==> src/rtl/bram_fifo_ctrl.sv <==
// FIFO controller for an external simple-dual-port BRAM (1-cycle read latency) with a
// 2-entry prefetch buffer giving first-word-fall-through output. Optional: BRAM_FIFO_ERR_EN.
module bram_fifo_ctrl #(
    parameter  int RAM_WIDTH = 64,
    parameter  int RAM_DEPTH = 512,
    localparam int AW = $clog2(RAM_DEPTH),
    localparam int CW = $clog2(RAM_DEPTH + 3)
) (
    input  logic                 clk,
    input  logic                 rst_n,
    input  logic                 s_valid,
    output logic                 s_ready,
    input  logic [RAM_WIDTH-1:0] s_data,
    output logic                 m_valid,
    input  logic                 m_ready,
    output logic [RAM_WIDTH-1:0] m_data,
    output logic                 bram_wr_en,
    output logic [AW-1:0]        bram_addra,
    output logic [RAM_WIDTH-1:0] bram_dina,
    output logic                 bram_rd_en,
    output logic [AW-1:0]        bram_addrb,
    input  logic [RAM_WIDTH-1:0] bram_doutb,
    output logic [CW-1:0]        count,
    output logic                 empty,
    output logic                 full
`ifdef BRAM_FIFO_ERR_EN
    ,
    output logic                 overflow_err,
    output logic                 underflow_err,
    input  logic                 err_clr
`endif
);

    localparam logic [AW-1:0] LAST_ADDR = AW'(RAM_DEPTH - 1);
    localparam logic [CW-1:0] DEPTH_CNT = CW'(RAM_DEPTH);

    logic [AW-1:0]        wr_ptr;
    logic [AW-1:0]        rd_ptr;
    logic [CW-1:0]        ram_cnt;
    logic [CW-1:0]        ram_cnt_nxt;
    logic                 rd_inflight;
    logic [RAM_WIDTH-1:0] obuf [2];
    logic [1:0]           ob_cnt;
    logic [1:0]           ob_cnt_nxt;
    logic                 rst_done;
    logic                 accept;
    logic                 issue;
    logic                 pop;
    logic [2:0]           credit_used;
    logic [2:0]           credit_avail;

    // s_ready is held low until the first edge after reset release
    assign s_ready      = rst_done && (ram_cnt < DEPTH_CNT);
    assign accept       = s_valid && s_ready;
    assign pop          = m_valid && m_ready;
    assign m_valid      = (ob_cnt != 2'd0);
    assign m_data       = obuf[0];

    // Only issue a read if the output buffer will have room when the data lands
    assign credit_used  = {1'b0, ob_cnt} + {2'b00, rd_inflight};
    assign credit_avail = 3'd2 + {2'b00, pop};
    assign issue        = (ram_cnt != '0) && (credit_used < credit_avail);

    assign bram_wr_en   = accept;
    assign bram_addra   = wr_ptr;
    assign bram_dina    = s_data;
    assign bram_rd_en   = issue;
    assign bram_addrb   = rd_ptr;

    assign empty        = (count == '0);
    assign full         = (ram_cnt == DEPTH_CNT);

    always_comb begin
        ram_cnt_nxt = ram_cnt;
        ob_cnt_nxt  = ob_cnt;
        if (accept && !issue) begin
            ram_cnt_nxt = ram_cnt + CW'(1);
        end else if (!accept && issue) begin
            ram_cnt_nxt = ram_cnt - CW'(1);
        end
        if (rd_inflight && !pop) begin
            ob_cnt_nxt = ob_cnt + 2'd1;
        end else if (!rd_inflight && pop) begin
            ob_cnt_nxt = ob_cnt - 2'd1;
        end
    end

    always_ff @(posedge clk or negedge rst_n) begin
        if (!rst_n) begin
            rst_done    <= 1'b0;
            wr_ptr      <= '0;
            rd_ptr      <= '0;
            ram_cnt     <= '0;
            rd_inflight <= 1'b0;
            ob_cnt      <= 2'd0;
            count       <= '0;
        end else begin
            rst_done    <= 1'b1;
            if (accept) begin
                wr_ptr <= (wr_ptr == LAST_ADDR) ? '0 : wr_ptr + AW'(1);
            end
            if (issue) begin
                rd_ptr <= (rd_ptr == LAST_ADDR) ? '0 : rd_ptr + AW'(1);
            end
            ram_cnt     <= ram_cnt_nxt;
            rd_inflight <= issue;
            ob_cnt      <= ob_cnt_nxt;
            count       <= ram_cnt_nxt + CW'(issue) + CW'(ob_cnt_nxt);
        end
    end

    // obuf[0] is always the head; a simultaneous pop and capture shifts and refills
    always_ff @(posedge clk or negedge rst_n) begin
        if (!rst_n) begin
            obuf[0] <= '0;
            obuf[1] <= '0;
        end else begin
            case ({rd_inflight, pop})
                2'b10: begin
                    if (ob_cnt == 2'd0) begin
                        obuf[0] <= bram_doutb;
                    end else begin
                        obuf[1] <= bram_doutb;
                    end
                end
                2'b01: begin
                    obuf[0] <= obuf[1];
                end
                2'b11: begin
                    if (ob_cnt == 2'd2) begin
                        obuf[0] <= obuf[1];
                        obuf[1] <= bram_doutb;
                    end else begin
                        obuf[0] <= bram_doutb;
                    end
                end
                default: begin
                end
            endcase
        end
    end

`ifdef BRAM_FIFO_ERR_EN
    // Sticky flags; a new error event wins over a simultaneous clear
    always_ff @(posedge clk or negedge rst_n) begin
        if (!rst_n) begin
            overflow_err  <= 1'b0;
            underflow_err <= 1'b0;
        end else begin
            if (s_valid && !s_ready) begin
                overflow_err <= 1'b1;
            end else if (err_clr) begin
                overflow_err <= 1'b0;
            end
            if (m_ready && !m_valid) begin
                underflow_err <= 1'b1;
            end else if (err_clr) begin
                underflow_err <= 1'b0;
            end
        end
    end
`endif

endmodule
==> config.mk <==
export PLATFORM = ihp-sg13g2
export DESIGN_NAME = bram_fifo_ctrl
export DESIGN_NICKNAME = d
export VERILOG_FILES = /design/src/rtl/bram_fifo_ctrl.sv
export SDC_FILE = /design/constraint.sdc
export NUM_CORES = 1
export LEC_CHECK = 0
export BUFFER_PORTS_ARGS = -buffer_cell sg13g2_buf_2
export CAP_MARGIN = 10
export CORE_AREA = 17 17 161 221
export CTS_BUF_LIST = sg13g2_buf_8
export CTS_CLUSTER_DIAMETER = 30
export DETAILED_ROUTE_END_ITERATION = 10
export DIE_AREA = 0 0 178 238
export PLACE_DENSITY = 0.85
export SKIP_CTS_REPAIR_TIMING = 1
export SYNTH_ARGS = -nofsm -noshare
export SYNTH_HDL_FRONTEND = slang
export SYNTH_SLANG_ARGS = --single-unit
==> constraint.sdc <==
create_clock -name clk -period 1.6 [get_ports clk]
set_input_delay 0.32 -clock clk [delete_from_list [all_inputs] [get_ports clk]]
set_output_delay 0.32 -clock clk [all_outputs]
set_load 0.005 [all_outputs]
=== Word level (Yosys, flattened, before mapping) ===
Cells that the tools add are included.

* Add/sub/neg operators: 10
* $lt $le $gt $ge: 2
* Equality and inequality tests: 10
* Multiplexer cells: 12
* Reductions and logical operators: 20

{| class="wikitable"
|+ Operator list
! kind !! number
|-
| $mux 64 || 4
|-
| $pmux 64 s3 || 1
|-
| $pmux 64 s2 || 1
|-
| $mux 10 || 2
|-
| $add 9x1->9 const B || 2
|-
| $eq 9x9->1 const B || 2
|-
| $mux 9 || 2
|-
| $add 10x1->10 || 1
|-
| $add 10x1->10 const B || 1
|-
| $add 10x2->10 || 1
|-
| $eq 10x10->1 const B || 1
|-
| $logic_not 10->1 || 1
|-
| $lt 10x10->1 const B || 1
|-
| $reduce_bool 10->1 || 1
|-
| $sub 10x1->10 const B || 1
|-
| $logic_and 1x1->1 || 8
|-
| $eq 2x2->1 const B || 3
|-
| $ne 2x2->1 const B || 3
|-
| $logic_not 1->1 || 4
|-
| $mux 2 || 2
|-
| $reduce_bool 2->1 || 2
|-
| $add 2x1->3 || 1
|-
| $add 2x1->3 const A || 1
|-
| $lt 3x3->1 || 1
|-
| other kinds (7) || 7
|}

* Register bits: 170
* Input port bits: 132

=== Depth between registers and ports, before layout ===
Gate-level depths: netlist of the first run.

* Depth in word-level cells: 10
* Mapped depth: 11

=== Worst setup path before layout of the first run ===
No wires, ideal clock.

* Path kind: reg-to-reg
* Start point: register rd_inflight
* End point: register rd_ptr[8] (netlist: bram_addrb[8])
* Setup time: 0.122 ns
* Arrival time: 1.386 ns
* Data required time: 1.478 ns
* Setup slack: 0.091 ns
* Cell stages (with the launch flop): 12
* Cell sequence: dfrbpq_1 > buf_8 > a21o_1 > a22oi_1 > buf_8 > and2_1 > buf_8 > and4_1 > buf_8 > and4_2 > nand3_1 > xnor2_1

* Word-level cells in the longest chain between the ends: 3

{| class="wikitable"
|+ Ends and longest elaborated chain
! what !! RTL line !! RTL
|-
| start: declaration || 41 || <nowiki>logic rd_inflight;</nowiki>
|-
| start signal: assignment || 106 || <nowiki>rd_inflight <= issue;</nowiki>
|-
| $add 2x1->3 || 60 || <nowiki>assign credit_used = {1'b0, ob_cnt} + {2'b00, rd_inflight};</nowiki>
|-
| $lt 3x3->1 || 62 || <nowiki>assign issue = (ram_cnt != '0) && (credit_used < credit_avail);</nowiki>
|-
| $logic_and 1x1->1 || 62 ||
|-
| named net bram_rd_en || 20 || <nowiki>output logic bram_rd_en,</nowiki>
|-
| end signal: assignment || 103 || <nowiki>rd_ptr <= (rd_ptr == LAST_ADDR) ? '0 : rd_ptr + AW'(1);</nowiki>
|-
| end: declaration || 38 || <nowiki>logic [AW-1:0] rd_ptr;</nowiki>
|}

The timed path passes the listed nets, and every way through them passes these cells.
A chain may end at the register's enable or synchronous reset.

=== Worst setup path in the final report of the first run ===
* Start point: register rd_inflight
* End point: register count[9]

* Word-level cells in the longest chain between the ends: 8
* Elaborated cells between the ends (all ways): 15
* Those cells by class: 3 x add/sub; 1 x order compare; 4 x mux; 7 x reduce/logical

{| class="wikitable"
|+ Ends and longest elaborated chain
! what !! RTL line !! RTL
|-
| $add 2x1->3 * || 60 ||
|-
| $lt 3x3->1 * || 62 ||
|-
| $logic_and 1x1->1 * || 62 ||
|-
| $logic_and 1x1->1 / $logic_not 1->1 (equally long branches) || 78, 76 ||
|-
| $mux 10 / $logic_and 1x1->1 (equally long branches) || 78, 76 ||
|-
| $mux 10 * || 76 || <nowiki>if (accept && !issue) begin</nowiki>
|-
| named net ram_cnt_nxt[7] || 40 || <nowiki>logic [CW-1:0] ram_cnt_nxt;</nowiki>
|-
| $add 10x1->10 * || 108 || <nowiki>count <= ram_cnt_nxt + CW'(issue) + CW'(ob_cnt_nxt);</nowiki>
|-
| $add 10x2->10 * || 108 ||
|-
| end signal: assignment || 108 ||
|-
| end: declaration || 23 || <nowiki>output logic [CW-1:0] count,</nowiki>
|}

Mark *: on every way through the listed nets, which the timed path passes. The rest lies on a longest branch.

==> results by group, run 1 <==
Outcome
  • Status: finished with violations
  • Failing checks: fanout limit

Detailed routing
  • Total wire length: 27,340 µm
  • Router iterations before antenna repair: 7
  • DR WL/cell: 27.01 µm
  • DRT iter0 DRCs: 322
  • Post-DRT Antenna Nets: 0
  • DRC viols: 0
  • Metal2 wire length: between 15,000 and 20,000 µm
  • Vias after detailed routing: 5,991
  • WL Metal4: 815 µm
  • Metal3 WL: ~11,000 µm
  • Vias per inst: around 5.9

Timing
  • Hold slack: 0.2167 ns
  • Max-fanout violation count: 1
  • F_max: 659.3 MHz
  • Slew Limit Fails: 0
  • Setup skew after layout: just under 0.006 ns
  • Tcrit/Tclk final: between 90 and 100%
  • Setup TNS: 0 ns
  • Final setup fails: 0
  • Worst slew pin tran: 0.2342 ns
  • Fin. Hold Viols: 0
  • Worst slew margin: 90.66%
  • Worst Setup Slack, final: 0.08315 ns
  • Min Tclk post-route: approximately 1.5 ns

Critical path
  • Crit path arrival time: around 1.7 ns
  • Crit end category: flop
  • Reg2Reg Launch Point: rd_inflight$_DFF_PN0_
  • Critical Path Fanout Max: 8
  • Crit-path max cell delay: 0.22 ns
  • CP max stage cell: dfrbpq_2
  • Buf/Inv on CP: 3
  • Reg2reg path depth: 10
  • CP Launch Type: flop
  • Worst setup path class: reg2reg
  • Delay-heaviest family, CP: buffers and inverters
  • Required time worst endpoint: 1.77 ns
  • Crit. Startpoint: rd_inflight$_DFF_PN0_
  • R2r setup slk: ~0.083 ns
  • Reg-to-reg critical path endpoint: count[9]$_DFF_PN0_
  • CP cell instances: a21o_1 -> a22oi_1 -> buf_2 -> buf_1 -> buf_2 -> mux2_1 -> xnor2_1 -> and2_1 -> and4_1 -> xor2_1
  • Most used cell along the critical path: buf_2

Synthesis
  • Fraction of the mapped netlist area in simple logic gates: 10.43%
  • Compound-Gate Fraction of Synth Area: a little over an eighth
  • Most numerous cell in the Yosys netlist: dfrbpq_1
  • Yosys reg bits: 170
  • Top cells by area, synth: dfrbpq_1 (57%), buf_1 (8.2%), o21ai_1 (7.2%), nand2_1 (4.0%), a22oi_1 (3.3%)
  • Synthesized area per cell: 17.34 µm²
  • Mux cell area share after synthesis: 2.997%
  • Main combinational cell family by area after synthesis: compound AO/OA/AOI/OAI gates
  • Mapped Cells: around 840
  • Seq/Total Area, Yosys: 57.31%
  • Synth Warn #: 1
  • Post-synth top cells: dfrbpq_1 (170), buf_1 (165), o21ai_1 (116)
  • Yosys top cell by area: dfrbpq_1
  • Post-synthesis cell type count: 34
  • Ys flop type: dfrbpq_1
  • Share of the synthesized area in the top cell type: 57.31%
  • Mapped Nets: between 900 and 1,000
  • Cell area after synthesis: 14,530 µm²
  • Xor/xnor share of the synthesized area: 3.796%

Place
  • Dpl hpwl: approximately 21,000 µm
  • Setup WS pre-CTS: -0.06388 ns
  • Port Buf Inserts: between 150 and 200
  • Cell Area, Placed: 15,560 µm²
  • Gpl congestion: 0.5237

Hold path
  • Hold Path Class: in2reg
  • HP Start: bram_doutb[32]
  • Hold Path Sink: obuf[32]$_DFFE_PN0P_
  • Hold depth: 3

Power and ir drop
  • Int Power: 12,890 µW
  • Switch Pwr: between 4000 and 5000 µW
  • Clock power share: 20.4%
  • Combinational group share of total power: between 20% and 30%
  • Sequential Power Share: 53.9%
  • Net Sw Frac: 25.41%
  • Post-route total power: 17,290 µW
  • P per Cell Area: between 1000 and 1500 nW/µm²
  • Max VDD drop: about 12 mV
  • Leak: roughly 0.87 µW

Die
  • N_taps: 0
  • CORE AREA: between 20,000 and 30,000 µm²
  • Die area: about 42,000 µm²
  • Die Height: 238 µm
  • Die Wd: 178 µm
  • I/O pin cnt: 294
  • Initial Utilization: 50.55%
  • Row Count: 53

Final layout
  • Layout area overhead: 16.32%
  • Share of cells above drive strength 1: 25.49%
  • Fill cell count: 1,467
  • N_diodes: 0
  • Nets: 1,136
  • Design area: 16,900 µm²
  • Area of the multi-input gates: 4467 µm²
  • FF/Latch Area: 8335 µm²

GRT
  • Initial antenna violation count: 0
  • First-pass GRT wire length: roughly 40,000 µm
  • GRT Total Usage: 8.328%
  • Vias in the first global route: 6,067
  • Total gr overflow: 0
  • Largest net degree at the start of global routing: 17

CTS
  • Skew-Pair Late Insertion Delay: 0.30 ns
  • H-tree depth: 5
  • Clock transition at path regs: 0.03 ns
  • CTS tree: done
  • CTS Buffer Depth: 3
  • Clock tree sinks: 170
  • TritonCTS Buffers: 49
  • Root buf cell: buf_8

Job
  • Max-Cap Viols: 0
==> flip-flops by register name (all words and copies together), names as in the netlist <==
register and count:
ob_cnt 2, bram_addra 9, rst_done 1, obuf 64
bram_addrb 9, ram_cnt 10, m_data 64, count 10
rd_inflight 1
==> worst max path at each step <==
stage,end,slack [ns],cells past startpoint
global placement,count[9]$_DFF_PN0_,0.02,9
finish,count[9]$_DFF_PN0_,0.08,10
global route,count[9]$_DFF_PN0_,-0.03,10
detailed placement,m_data[1]$_DFFE_PN0P_,-0.06,11
CTS,bram_rd_en,-0.13,5
floorplan,bram_addrb[8]$_DFFE_PN0P_,0.09,11
==> layout make-up <==
type | instances | area share [%]
timing repair buffer | 296 | 15.35
multi-input combinational | 433 | 26.42
tie | 1 | 0.04293
clock inverter | 10 | 0.3220
inverter | 53 | 1.717
clock buffer | 49 | 6.837
sequential | 170 | 49.31
==> layer usage <==
metal | up-vias | track usage, % | share of wire, %
Metal1 | 3163 | - | -
Metal2 | 2665 | 21.76 | 56
Metal3 | 163 | 12.18 | 41
Metal4 | 0 | 0.2771 | 3.0
Metal5 | - | 0 | 0
==> tightest hold or removal path, cell delays in order <==
cell,delay (ns)
buf_2,0.06
inv_1,0.04
o21ai_1,0.06
==> layout by cell type (no fill, tap or decap), drive strengths merged, types with 3 or more instances in the layout <==
master  count
a21o        6
a21oi      30
a22oi      44
and2        4
and4        4
buf       345
dfrbpq    170
inv        63
mux2       24
nand2      80
nand3      15
nand3b      3
nand4       7
nor2       10
nor2b      25
nor3        5
nor4        7
o21ai     116
or2         5
or4         5
xnor2      28
xor2       10
==> power groups by stage <==
stage / logic (µW) / clock network (µW) / registers (µW)
after floorplan: 3190 / 0 / 9010
after global placement: 4210 / 0 / 9270
final: 4450 / 3530 / 9310
after CTS: 4400 / 3560 / 9290
after global routing: 4930 / 3740 / 9470
after detailed placement: 4350 / 0 / 9330
==> cells by family after synthesis <==
family | count (synthesis)
and+or+nand+nor | 174
AOI/OAI and AO/OA | 197
other | 1
muxes | 24
buffers and inverters | 234
xor gates and xnor gates | 38
DFF | 170
==> stage by stage <==
step / instances / util [%]
floorplan: 838 / -
global placement: 944 / 54.08
detailed placement: 945 / 54.10
CTS: 1004 / 58.31
global route: 1012 / 58.79
finish: 1012 / 58.79
Note: power is estimated with default switching activity, not from simulation.
==> inputs of run 2 (changes only) <==
==> constraint.sdc (replaced) <==
create_clock -name clk -period 1.8 [get_ports clk]
set_input_delay 0.36 -clock clk [delete_from_list [all_inputs] [get_ports clk]]
set_output_delay 0.36 -clock clk [all_outputs]
set_load 0.005 [all_outputs]
==> run 2 against run 1 <==
The flow still finishes with violations (fanout limit). Register-to-register slack gained 0.06 ns. Worst hold slack gained 0.042 ns. Clock skew rose by 0.00089 ns. Global-route usage about the same. Wire length shrank 1.4%. Combinational power fell by 14%. Worst setup slack improved by 0.058 ns. Sequential cell count unchanged. Core utilization shrank 0.89 points. Via count decreased by 0.25%. Non-clock buffer count down 23. Critical endpoint is now bram_addrb[8]$_DFFE_PN0P_. Largest power group unchanged.
==> results by group, run 2 (synthesis results as in run 1) <==
Job
  • Max-Cap Viols: 0 (unchanged)

Critical path
  • Critical Path Fanout Max: 8 (unchanged)
  • Crit. Startpoint: rd_inflight$_DFF_PN0_ (unchanged)
  • Worst setup path class: reg2reg (unchanged)
  • Crit path arrival time: 1.84 ns (was 1.69 ns)
  • Reg2reg path depth: 7 (was 10)
  • Worst Setup EP: bram_addrb[8]$_DFFE_PN0P_ (was count[9]$_DFF_PN0_)
  • Required time worst endpoint: 1.98 ns (was 1.77 ns)
  • CP Launch Type: flop (unchanged)
  • Reg-to-reg critical path endpoint: bram_addrb[8]$_DFFE_PN0P_ (was count[9]$_DFF_PN0_)
  • Reg2Reg Launch Point: rd_inflight$_DFF_PN0_ (unchanged)
  • Crit end category: flop (unchanged)
  • R2r setup slk: 0.14 ns (was 0.08 ns)

Timing
  • Worst slew margin: 86.31% (was 90.66%)
  • Worst slew pin tran: 0.3432 ns (was 0.2342 ns)
  • Setup TNS: 0 ns (unchanged)
  • Fin. Hold Viols: 0 (unchanged)
  • Tcrit/Tclk final: 92.18% (was 94.80%)
  • Min Tclk post-route: 1.659 ns (was 1.517 ns)
  • F_max: 602.7 MHz (was 659.3 MHz)
  • RSZ-0062 raised after global routing: no
  • Slew Limit Fails: 0 (unchanged)
  • Setup skew after layout: 0.006789 ns (was 0.005899 ns)
  • Max-fanout violation count: 1 (unchanged)
  • Final setup fails: 0 (unchanged)

Final layout
  • Util after Layout: 57.90% (was 58.79%)
  • Highest-count cells in the layout ignoring fill and taps: buf_2 (180), dfrbpq_1 (170), o21ai_1 (116) (was buf_2 (181), dfrbpq_1 (166), o21ai_1 (116))
  • Layout area overhead: 14.56% (was 16.32%)
  • Fill cell count: 1,471 (was 1,467)
  • Share of cells above drive strength 1: 24.47% (was 25.49%)
  • Commonest non-fill, non-tap cell in the layout: buf_2 (unchanged)
  • N_diodes: 0 (unchanged)
  • Nets: 1,113 (was 1,136)

Detailed routing
  • Post-DRT Antenna Nets: 0 (unchanged)
  • DRT iter0 DRCs: 358 (was 322)
  • Router iterations before antenna repair: 6 (was 7)
  • Vias after detailed routing: 5,976 (was 5,991)
  • DR WL/cell: 27.26 µm (was 27.01 µm)
  • DRC viols: 0 (unchanged)
  • Vias per inst: 6.042 (was 5.920)
  • Total wire length: 26,970 µm (was 27,340 µm)

CTS
  • Clock tree sinks: 170 (unchanged)
  • CTS Buffer Depth: 3 (unchanged)
  • TritonCTS Buffers: 49 (unchanged)
  • CTS tree: done (unchanged)
  • Skew-Pair Late Insertion Delay: 0.30 ns (about the same)
  • Clock transition at path regs: 0.03 ns (about the same)
  • Root buf cell: buf_8 (unchanged)
  • H-tree depth: 5 (unchanged)

Die
  • CORE AREA: 28,750 µm² (unchanged)
  • Die area: 42,360 µm² (unchanged)
  • N_taps: 0 (unchanged)
  • Die Wd: 178 µm (unchanged)
  • Die Height: 238 µm (unchanged)
  • Row Count: 53 (unchanged)
  • Initial Utilization: 50.55% (unchanged)
  • I/O pin cnt: 294 (unchanged)

Place
  • Gpl congestion: 0.5242 (was 0.5237)
  • Dpl hpwl: 20,980 µm (was 21,040 µm)
  • Port Buf Inserts: 165 (unchanged)

GRT
  • Vias in the first global route: 6,109 (was 6,067)
  • Total gr overflow: 0 (unchanged)
  • GRT Total Usage: 8.349% (was 8.328%)
  • First-pass GRT wire length: 41,190 µm (was 41,030 µm)
  • Largest net degree at the start of global routing: 17 (unchanged)
  • Initial antenna violation count: 0 (unchanged)

Hold path
  • Hold Path Class: in2reg (unchanged)

Outcome
  • Failing checks: fanout limit (unchanged)
  • Status: finished with violations (unchanged)

Power and ir drop
  • P per Cell Area: 914.3 nW/µm² (was 1023 nW/µm²)
  • Max VDD drop: 10.13 mV (was 11.60 mV)
  • Leak: 0.8798 µW (was 0.8653 µW)
[run 2: changes by cell type in the layout (fill, tap and decap cells not counted), moves of 2 or more]
| cell | delta |
|---|---|
| buf_4 | -3 |
| dfrbpq_2 | -4 |
| nor2_1 | +2 |
| buf_1 | -18 |
| nor3_2 | -2 |
| dfrbpq_1 | +4 |
| nor2_2 | -2 |
| nor3_1 | +2 |
[run 2: worst min-delay path by stage]
stage / end / from / cells after the start / slack (ns)
after CTS: obuf[34]$_DFFE_PN0P_ / bram_doutb[34] / 3 / 0.24
after global placement: bram_addrb[8]$_DFFE_PN0P_ / bram_addrb[8]$_DFFE_PN0P_ / 1 / 0.27
after floorplan: m_data[10]$_DFFE_PN0P_ / m_data[10]$_DFFE_PN0P_ / 2 / 0.26
final: obuf[32]$_DFFE_PN0P_ / bram_doutb[32] / 3 / 0.26
after global routing: obuf[10]$_DFFE_PN0P_ / bram_doutb[10] / 2 / 0.23
after detailed placement: bram_addra[8]$_DFFE_PN0P_ / bram_addra[8]$_DFFE_PN0P_ / 1 / 0.27
[run 2: metrics by stage]
step           total power, µW  worst slack (ns)  cell area [µm²]  std cells  hold WS, ns
2_1_floorplan            10840            0.2568            14530        838       0.2605
3_3_place_gp             11930            0.1458            15400        929       0.2701
3_5_place_dp             12110           0.07079            15400        929       0.2710
4_1_cts                  15280          -0.01438            16610        988       0.2377
5_1_grt                  16020           0.03210            16650        989       0.2290
6_report                 15220            0.1408            16650        989       0.2588
[run 2: worst max-delay path, stage by stage, from the launching register on]
cell	delay [ns]
dfrbpq_1	0.23
a21o_1	0.14
a22oi_1	0.24
and2_2	0.26
and4_1	0.24
and4_2	0.22
nand3_1	0.10
xnor2_1	0.11
[run 2: area by class of cell]
type,instances,area (µm²),area share (%)
Clock buffer,49,1156,6.942
Clock inverter,10,54.43,0.3269
Inverter,53,290.3,1.744
Multi-Input combinational cell,433,4425,26.58
Sequential cell,170,8328,50.02
Tie cell,1,7.258,0.04359
Timing Repair Buffer,273,2388,14.34
[run 2: metal layers]
layer / vias up / GRT usage (%) / wire length [µm]
Metal4: 3 / 0.2771 / 900
Metal2: 2678 / 21.64 / 14750
Metal5: - / 0 / 5
Metal1: 3114 / - / -
Metal3: 181 / 12.35 / 11310
[run 2: where the power goes]
group          internal (µW)  switching, µW  total (µW)
clock network           2010           1120        3130
registers               7560            698        8260
logic                   1790           2040        3830
total                  11400           3860       15200
==> inputs of run 3 (changes only) <==
--- a/config.mk
+++ b/config.mk
@@ -13,6 +13,7 @@
 export DETAILED_ROUTE_END_ITERATION = 10
 export DIE_AREA = 0 0 178 238
 export PLACE_DENSITY = 0.85
+export SETUP_SLACK_MARGIN = 0.15
 export SKIP_CTS_REPAIR_TIMING = 1
 export SYNTH_ARGS = -nofsm -noshare
 export SYNTH_HDL_FRONTEND = slang
==> run 3 against run 2 <==
The flow still finishes with violations (fanout limit). Cell area is 0.44% higher. Register-to-register slack better by 0.099 ns. First-iteration DRC count is 11% lower. Non-clock buffer count is 5 higher. Worst hold slack worse by 0.00055 ns. Sequential share of layout area is 0.18 points lower. Via count is 0.62% higher. Core utilization is 0.25 points higher. Die area stayed put. Largest cell class unchanged.
==> results by group, run 3 (synthesis results as in run 1) <==
Place
  • Gpl congestion: 0.5242 (unchanged)
  • Port Buf Inserts: 165 (unchanged)
  • Dpl hpwl: 20,980 µm (unchanged)
  • Cell Area, Placed: 15,400 µm² (unchanged)

Timing
  • Final setup fails: 0 (unchanged)
  • Worst slew pin tran: 0.2342 ns (was 0.3432 ns)
  • Max-fanout violation count: 1 (unchanged)
  • F_max: 632.8 MHz (was 602.7 MHz)
  • Min Tclk post-route: 1.580 ns (was 1.659 ns)
  • Tcrit/Tclk final: 87.79% (was 92.18%)
  • RSZ-0062 raised after global routing: yes (was no)
  • Setup skew after layout: 0.006677 ns (was 0.006789 ns)
  • Slew Limit Fails: 0 (unchanged)
  • Fin. Hold Viols: 0 (unchanged)
  • Worst slew margin: 90.66% (was 86.31%)

Die
  • Die Height: 238 µm (unchanged)
  • Die area: 42,360 µm² (unchanged)
  • Row Count: 53 (unchanged)
  • Initial Utilization: 50.55% (unchanged)
  • Die Wd: 178 µm (unchanged)
  • N_taps: 0 (unchanged)
  • CORE AREA: 28,750 µm² (unchanged)
  • I/O pin cnt: 294 (unchanged)

Critical path
  • Reg2reg path depth: 8 (was 7)
  • Crit end category: output pin (was flop)
  • Worst setup path class: reg2out (was reg2reg)
  • Crit. Startpoint: ram_cnt[9]$_DFF_PN0_ (was rd_inflight$_DFF_PN0_)
  • Reg2Reg Launch Point: rd_inflight$_DFF_PN0_ (unchanged)
  • CP Launch Type: flop (unchanged)
  • Worst Setup EP: bram_rd_en (was bram_addrb[8]$_DFFE_PN0P_)
  • Required time worst endpoint: 1.44 ns (was 1.98 ns)
  • Critical Path Fanout Max: 8 (unchanged)
  • Reg-to-reg critical path endpoint: count[6]$_DFF_PN0_ (was bram_addrb[8]$_DFFE_PN0P_)
  • Crit path arrival time: 1.22 ns (was 1.84 ns)
  • R2r setup slk: 0.24 ns (was 0.14 ns)

GRT
  • Initial antenna violation count: 0 (unchanged)
  • Total gr overflow: 0 (unchanged)
  • GRT Total Usage: 8.349% (unchanged)
  • Largest net degree at the start of global routing: 17 (unchanged)
  • First-pass GRT wire length: 41,190 µm (unchanged)
  • Vias in the first global route: 6,109 (unchanged)

Final layout
  • Highest-count cells in the layout ignoring fill and taps: buf_2 (184), dfrbpq_1 (167), o21ai_1 (116) (was buf_2 (180), dfrbpq_1 (170), o21ai_1 (116))
  • Layout area overhead: 15.06% (was 14.56%)
  • Nets: 1,118 (was 1,113)
  • Commonest non-fill, non-tap cell in the layout: buf_2 (unchanged)
  • Share of cells above drive strength 1: 25.25% (was 24.47%)
  • N_diodes: 0 (unchanged)
  • Design area: 16,720 µm² (was 16,650 µm²)
  • Util after Layout: 58.16% (was 57.90%)

CTS
  • H-tree depth: 5 (unchanged)
  • Clock transition at path regs: 0.03 ns (about the same)
  • CTS tree: done (unchanged)
  • Skew-Pair Late Insertion Delay: 0.30 ns (about the same)
  • CTS Buffer Depth: 3 (unchanged)
  • Root buf cell: buf_8 (unchanged)
  • TritonCTS Buffers: 49 (unchanged)
  • Clock tree sinks: 170 (unchanged)

Detailed routing
  • DR WL/cell: 27.33 µm (was 27.26 µm)
  • Vias per inst: 6.049 (was 6.042)
  • Vias after detailed routing: 6,013 (was 5,976)
  • DRT iter0 DRCs: 319 (was 358)
  • Metal3 WL: 11,310 µm (unchanged)
  • Metal2 wire length: 14,930 µm (was 14,750 µm)
  • DRC viols: 0 (unchanged)
  • Total wire length: 27,170 µm (was 26,970 µm)
  • Router iterations before antenna repair: 7 (was 6)
  • Top Metal Used: Metal5 (unchanged)
  • Post-DRT Antenna Nets: 0 (unchanged)
  • WL Metal4: 927 µm (was 900 µm)

Hold path
  • Hold Path Class: in2reg (unchanged)

Outcome
  • Failing checks: fanout limit (unchanged)
  • Status: finished with violations (unchanged)

Power and ir drop
  • P per Cell Area: 914.2 nW/µm² (was 914.3 nW/µm²)
  • Max VDD drop: 10.13 mV (about the same)
  • Leak: 0.8759 µW (was 0.8798 µW)

Job
  • Max-Cap Viols: 0 (unchanged)
-- run 3: cell types whose count changed in the layout (fill, tap and decap cells not counted), sizes merged --
cell,delta
buf,+5
-- run 3: power breakdown --
group | total (µW) | internal, µW | switching [µW]
clock | 3130 | 2010 | 1120
combinational | 3880 | 1830 | 2050
sequential | 8280 | 7570 | 711
total | 15300 | 11400 | 3880
-- run 3: how the worst min path moves through the flow --
stage                              start                   endpoint  slack [ns]  depth (start not counted)
4_1_cts                   bram_doutb[34]       obuf[34]$_DFFE_PN0P_        0.24                          3
3_5_place_dp   bram_addra[8]$_DFFE_PN0P_  bram_addra[8]$_DFFE_PN0P_        0.27                          1
6_report                  bram_doutb[32]       obuf[32]$_DFFE_PN0P_        0.26                          3
3_3_place_gp   bram_addrb[8]$_DFFE_PN0P_  bram_addrb[8]$_DFFE_PN0P_        0.27                          1
5_1_grt                   bram_doutb[10]       obuf[10]$_DFFE_PN0P_        0.23                          2
2_1_floorplan     m_data[10]$_DFFE_PN0P_     m_data[10]$_DFFE_PN0P_        0.26                          2
-- run 3: worst max-delay path, cell delays in order, from the launching register on --
cell and delay, ns:
dfrbpq_2 0.22, nor4_2 0.18, nand3_1 0.10, buf_4 0.10, and2_1 0.10, buf_2 0.13, buf_2 0.09
-- run 3: final cells by class --
type,instances,area (µm²)
fill,1467,12030
sequential,170,8334
multi-input combinational,433,4449
timing repair buffer,278,2431
clock buffer,49,1156
inverter,53,290.3
clock inverter,10,54.43
tie,1,7.258
-- run 3: per-stage QoR --
stage / setup WS, ns / TNS (ns) / std cells / hold slack, ns / total power [µW]
floorplan: 0.2568 / 0 / 838 / 0.2605 / 10840
global placement: 0.1458 / 0 / 929 / 0.2701 / 11930
detailed placement: 0.07079 / 0 / 929 / 0.2710 / 12110
CTS: -0.01438 / -0.01438 / 988 / 0.2377 / 15280
global route: 0.1259 / 0 / 994 / 0.2290 / 16080
finish: 0.2198 / 0 / 994 / 0.2583 / 15290
-- run 3: per-layer routing --
metal / up-vias / GRT usage (%)
Metal1: 3121 / -
Metal3: 197 / 12.35
Metal2: 2691 / 21.64
Metal5: - / 0
Metal4: 4 / 0.2771
